## src/rtl/regfile_commit_monitor.sv

```systemverilog
// Passive observer of the register-file write port: keeps a shadow copy of
// r1..r(NUM_REGS-1), counts writes and cycles, and streams nonzero registers on request.
module regfile_commit_monitor #(
  parameter int NUM_REGS    = 32,
  parameter int ADDR_WIDTH  = 5,
  parameter int DATA_WIDTH  = 32,
  parameter int COUNT_WIDTH = 32
) (
  input  logic                   clock,
  input  logic                   reset,
  input  logic                   ctrl_writeEnable,
  input  logic [ADDR_WIDTH-1:0]  ctrl_writeReg,
  input  logic [DATA_WIDTH-1:0]  data_writeReg,
  input  logic                   dump_start,
  input  logic                   dump_ready,
  output logic                   dump_valid,
  output logic [ADDR_WIDTH-1:0]  dump_reg,
  output logic [DATA_WIDTH-1:0]  dump_data,
  output logic                   dump_done,
  output logic                   busy,
  output logic [COUNT_WIDTH-1:0] write_count,
  output logic [COUNT_WIDTH-1:0] cycle_count
);

  typedef enum logic [1:0] {IDLE, SCAN, PRESENT, DONE} state_e;

  localparam logic [ADDR_WIDTH-1:0] LAST_IDX = ADDR_WIDTH'(NUM_REGS - 1);

  state_e                 state_q, state_d;
  logic [ADDR_WIDTH-1:0]  idx_q, idx_d;
  logic [DATA_WIDTH-1:0]  shadow_q [NUM_REGS];
  logic [DATA_WIDTH-1:0]  shadow_d [NUM_REGS];
  logic [ADDR_WIDTH-1:0]  dump_reg_q, dump_reg_d;
  logic [DATA_WIDTH-1:0]  dump_data_q, dump_data_d;
  logic                   dump_valid_q, dump_valid_d;
  logic                   dump_done_q, dump_done_d;
  logic                   busy_q, busy_d;
  logic [COUNT_WIDTH-1:0] write_count_q, write_count_d;
  logic [COUNT_WIDTH-1:0] cycle_count_q, cycle_count_d;
  logic                   snoop_hit;

  assign snoop_hit = ctrl_writeEnable && (ctrl_writeReg != '0) && (ctrl_writeReg <= LAST_IDX);

  always_comb begin
    state_d       = state_q;
    idx_d         = idx_q;
    shadow_d      = shadow_q;
    dump_reg_d    = dump_reg_q;
    dump_data_d   = dump_data_q;
    write_count_d = write_count_q;
    cycle_count_d = cycle_count_q + COUNT_WIDTH'(1);

    if (snoop_hit) begin
      shadow_d[ctrl_writeReg] = data_writeReg;
      if (write_count_q != '1) begin
        write_count_d = write_count_q + COUNT_WIDTH'(1);
      end
    end

    // SCAN reads the pre-edge shadow, so a same-cycle write to idx is not seen
    unique case (state_q)
      IDLE: begin
        if (dump_start) begin
          idx_d   = ADDR_WIDTH'(1);
          state_d = SCAN;
        end
      end
      SCAN: begin
        if (shadow_q[idx_q] != '0) begin
          dump_reg_d  = idx_q;
          dump_data_d = shadow_q[idx_q];
          state_d     = PRESENT;
        end else if (idx_q == LAST_IDX) begin
          state_d = DONE;
        end else begin
          idx_d = idx_q + ADDR_WIDTH'(1);
        end
      end
      PRESENT: begin
        if (dump_ready) begin
          dump_reg_d  = '0;
          dump_data_d = '0;
          if (idx_q == LAST_IDX) begin
            state_d = DONE;
          end else begin
            idx_d   = idx_q + ADDR_WIDTH'(1);
            state_d = SCAN;
          end
        end
      end
      DONE: begin
        state_d = IDLE;
      end
      default: begin
        state_d = IDLE;
      end
    endcase

    dump_valid_d = (state_d == PRESENT);
    dump_done_d  = (state_d == DONE);
    busy_d       = (state_d != IDLE);
  end

  always_ff @(posedge clock) begin
    if (reset) begin
      state_q       <= IDLE;
      idx_q         <= '0;
      dump_reg_q    <= '0;
      dump_data_q   <= '0;
      dump_valid_q  <= 1'b0;
      dump_done_q   <= 1'b0;
      busy_q        <= 1'b0;
      write_count_q <= '0;
      cycle_count_q <= '0;
      for (int i = 0; i < NUM_REGS; i++) begin
        shadow_q[i] <= '0;
      end
    end else begin
      state_q       <= state_d;
      idx_q         <= idx_d;
      dump_reg_q    <= dump_reg_d;
      dump_data_q   <= dump_data_d;
      dump_valid_q  <= dump_valid_d;
      dump_done_q   <= dump_done_d;
      busy_q        <= busy_d;
      write_count_q <= write_count_d;
      cycle_count_q <= cycle_count_d;
      for (int i = 0; i < NUM_REGS; i++) begin
        shadow_q[i] <= shadow_d[i];
      end
    end
  end

  assign dump_valid  = dump_valid_q;
  assign dump_reg    = dump_reg_q;
  assign dump_data   = dump_data_q;
  assign dump_done   = dump_done_q;
  assign busy        = busy_q;
  assign write_count = write_count_q;
  assign cycle_count = cycle_count_q;

endmodule

```

## config.mk

```make
export PLATFORM = asap7
export DESIGN_NAME = regfile_commit_monitor
export DESIGN_NICKNAME = d
export VERILOG_FILES = /design/src/rtl/regfile_commit_monitor.sv
export SDC_FILE = /design/constraint.sdc
export NUM_CORES = 2
export LEC_CHECK = 0
export BUFFER_PORTS_ARGS = -buffer_cell BUFx3_ASAP7_75t_R
export CORE_MARGIN = 1
export CORE_UTILIZATION = 45
export CORNER = BC
export DETAILED_ROUTE_END_ITERATION = 8
export HOLD_SLACK_MARGIN = 15.0
export PLACE_DENSITY = 0.69
export SLEW_MARGIN = 15
export SYNTH_ARGS = -nofsm -noshare
export SYNTH_HDL_FRONTEND = slang
export SYNTH_SLANG_ARGS = --single-unit
```

## constraint.sdc

```tcl
# times in ps, capacitances in fF
create_clock -name clock -period 450 [get_ports clock]
set_input_delay 22.5 -clock clock [delete_from_list [all_inputs] [get_ports clock]]
set_output_delay 22.5 -clock clock [all_outputs]
set_load 2 [all_outputs]
```

==> impl_results.md <==
* Root buffer cell: BUFx8
* Top post-synthesis cells by area: DFFHQNx1 42%, OA211x2 19%, NAND2x1 14%, BUFx2 5.9%, AO21x1 3.9%
* Setup slack at placement at around 16 ps
* Most common cell in the netlist: OA211x2
* Synth area leader: DFFHQNx1
* Final ANT Viol Nets at 0
* Area of the core at 1700 um^2
* Port Buffers at approximately 150
* Tmin final at 448 ps
* Avg Cell Area, Syn at about 0.13 um^2
* CTS tree: done
* Post-Synthesis Cell Area at 770 um^2
* Vias per cell at between 9 and 10
* Reg2reg path depth at 14
* Fin Clk Skew at about 13 ps
* Clk buf depth at 3
* Diodes inserted at 0
* Max FFs per register at 992
* Largest net degree at the start of global routing at roughly 110
* Hold Crit Depth at 5
* Outcome: finished, final reports clean
* HP Class: input port to register
* Required time of the worst setup path at 532 ps
* Area Overhead vs Synth at 4.86%
* Final Hold Viols at 0
* Clk Latency, worst-skew pair at 91 ps
* Commonest cells in the synthesized netlist: 1286 x OA211x2, 1269 x NAND2x1, 1103 x DFFHQNx1
* First-pass GRT wire length at about 30 mm
* Residual DRC at 0
* Worst-Margin Slew at 225 ps
* Slew Limit Fails at 0
* Final setup margin at between 2 and 2.5 ps
* CP Max Fanout at 50
* Wirelength per Cell at 3.30 um
* PwrDens at approximately 12000 nW/um^2
* Hold Crit Endpoint: shadow_q[364]$_SDFFE_PP0P_
* Asr flop ratio synth at 0
* Ratio of cells with drive above 1 in the final layout at 0.385
* Yosys warns at 1
* DPL Wire Length at 12.2 mm
* Period utilization at 0.995
* Syn Inst Count at approximately 6000
* Die height at ~43 um
* Die X-Extent at 43.4 um
* Pwr Total at about 0.0098 W
* Crit Path Class: register to register
* Die footprint at approximately 1900 um^2
* FF+latch count, synth at 1103
* Critical R2R Capture: dump_data[2]$_SDFFE_PP0P_
* Top cell type's share of synthesized area at 0.418
* Worst EP arrival at between 500 and 600 ps
* GP Congestion at approximately 0.6
* Clock sink count at 1103
* Final Net Count at between 5000 and 6000
* Initial Util at 0.454
* Core Rows at between 150 and 200
* # fillers at ~8000
* GRT Total Usage at 0.124
* Worst Min Path Start: data_writeReg[12]
* Most flops, register: shadow_q
* Wirelength, routed at a little over 20 mm
* CP Launch Type: register
* First-pass DRT Iterations at 5
* Global route total overflow at 0
* CTS clk-pin slew, worst paths at roughly 19 ps
* Vias in the first global route at 47986
* # IOs at 146
* Synth Net Count at 5931
* DR vias at 57375
* Worst r2r src: idx_q[1]$_SDFFE_PP0P_
* R2r setup slk at 2 ps
* MaxCap Viol Count at 0
* DR iter-0 viols at ~1800
* H-tree lvl count at 2
* Slew HR at 0.296
* Distinct cells, synth at 41
* Total CTS buffers at 56
* Fin cells at 6234
* Maximum VDD drop at 4980 uV
* Static Leakage at 554 nW
* Critical path endpoint category: register
* Placed instance count at between 5000 and 6000
* Setup Viol. Count Final at 0
* Register area share after synthesis at 0.418
* Fin util at 0.476
* Prevailing post-synth register cell: DFFHQNx1
* FMAX at between 2000 and 2500 MHz
[what timing repair did]
item                                    CTS  global route
endpoints found under the hold margin  1046             0
resized for setup                         0            23
hold buffers                            177             0
setup buffers                             0            13
setup endpoints to repair                 0            44
[critical path, cell delays in order, from the launching register on]
cell and delay (ps):
DFFHQNx3 56, BUFx12f 20, BUFx6f 19, OA211x2 50
OA33x2 25, AO21x2 22, AO22x1 23, OR5x1 37
OR5x1 37, OA211x2 32, BUFx3 19, BUFx12f 17
NAND2x1 14, AOI21x1 9, BUFx2 17
[where the power goes]
part / internal [W] / switching (W) / total, W
registers: 0.00378 / 0.0000486 / 0.00383
clock network: 0.00150 / 0.00135 / 0.00285
logic: 0.00149 / 0.00159 / 0.00308
[per-layer routing]
layer	share of wire	GRT usage	routed length, um	vias up
M2	0.38	0.314	7860	32240
M3	0.47	0.246	9700	4500
M6	0.00063	0.000715	13	6
M4	0.13	0.0328	2760	226
M7	0.00092	0.00102	19	-
M1	-	-	-	20396
M5	0.012	0.0116	244	7
[metrics by stage]
stage / hold slack (ps) / cell area [um^2] / TNS [ps]
4_1_cts: 15.0 / 805 / 0
3_5_place_dp: 38.6 / 767 / 0
2_1_floorplan: 29.8 / 770 / 0
3_3_place_gp: 38.2 / 767 / 0
6_report: 21.8 / 808 / 0
5_1_grt: 18.2 / 808 / -1.08
[final cells by class]
| type | count | area, um^2 | area share |
|---|---|---|---|
| repair buffers | 520 | 48.8 | 0.0605 |
| multi-input cells | 3701 | 382 | 0.474 |
| clock buffers | 91 | 23.7 | 0.0294 |
| flip-flops and latches | 1103 | 322 | 0.398 |
| well taps | 381 | 11.1 | 0.0138 |
| clock inverters | 9 | 0.962 | 0.00119 |
| inverters | 429 | 18.9 | 0.0234 |
[logic make-up (layout without fill, tap and decap cells)]
| kind of cell | Yosys count | count (layout) | synth area share |
|---|---|---|---|
| flops | 1103 | 1103 | 0.418 |
| simple gates | 1757 | 1757 | 0.201 |
| compound gates | 1925 | 1925 | 0.290 |
| xor+xnor | 19 | 19 | 0.00396 |
| buf+inv | 1085 | 1049 | 0.0875 |
[worst max-delay path by stage]
| stage | startpoint | endpoint |
|---|---|---|
| floorplan | cycle_count[4]$_SDFF_PP0_ | cycle_count[31]$_SDFF_PP0_ |
| global placement | idx_q[0]$_SDFFE_PP0P_ | dump_data[6]$_SDFFE_PP0P_ |
| detailed placement | idx_q[0]$_SDFFE_PP0P_ | dump_data[1]$_SDFFE_PP0P_ |
| CTS | idx_q[0]$_SDFFE_PP0P_ | dump_data[2]$_SDFFE_PP0P_ |
| global route | idx_q[0]$_SDFFE_PP0P_ | idx_q[3]$_SDFFE_PP0P_ |
| finish | idx_q[1]$_SDFFE_PP0P_ | dump_data[2]$_SDFFE_PP0P_ |
[cell usage in the layout (no fill, tap or decap), types with 5 or more instances in the layout]
cell,instances
AO33x2,24
AND3x1,56
OR3x1,171
OA21x2,21
BUFx12f,7
AO32x1,16
OR2x2,26
XNOR2x2,18
BUFx3,262
AO221x1,32
AOI221x1,60
BUFx12,7
INVx1,424
NAND3x1,8
OA211x2,1286
AND2x2,175
BUFx6f,69
OR5x1,11
BUFx24,7
NOR2x1,7
BUFx2,189
BUFx8,5
OA22x2,12
AOI21x1,56
OA33x2,24
OR4x1,16
DFFHQNx1,1099
BUFx4f,12
OAI21x1,33
NAND2x1,1251
AO21x1,341
BUFx16f,53
NAND2x2,19
(Power assumes the default switching activity.)
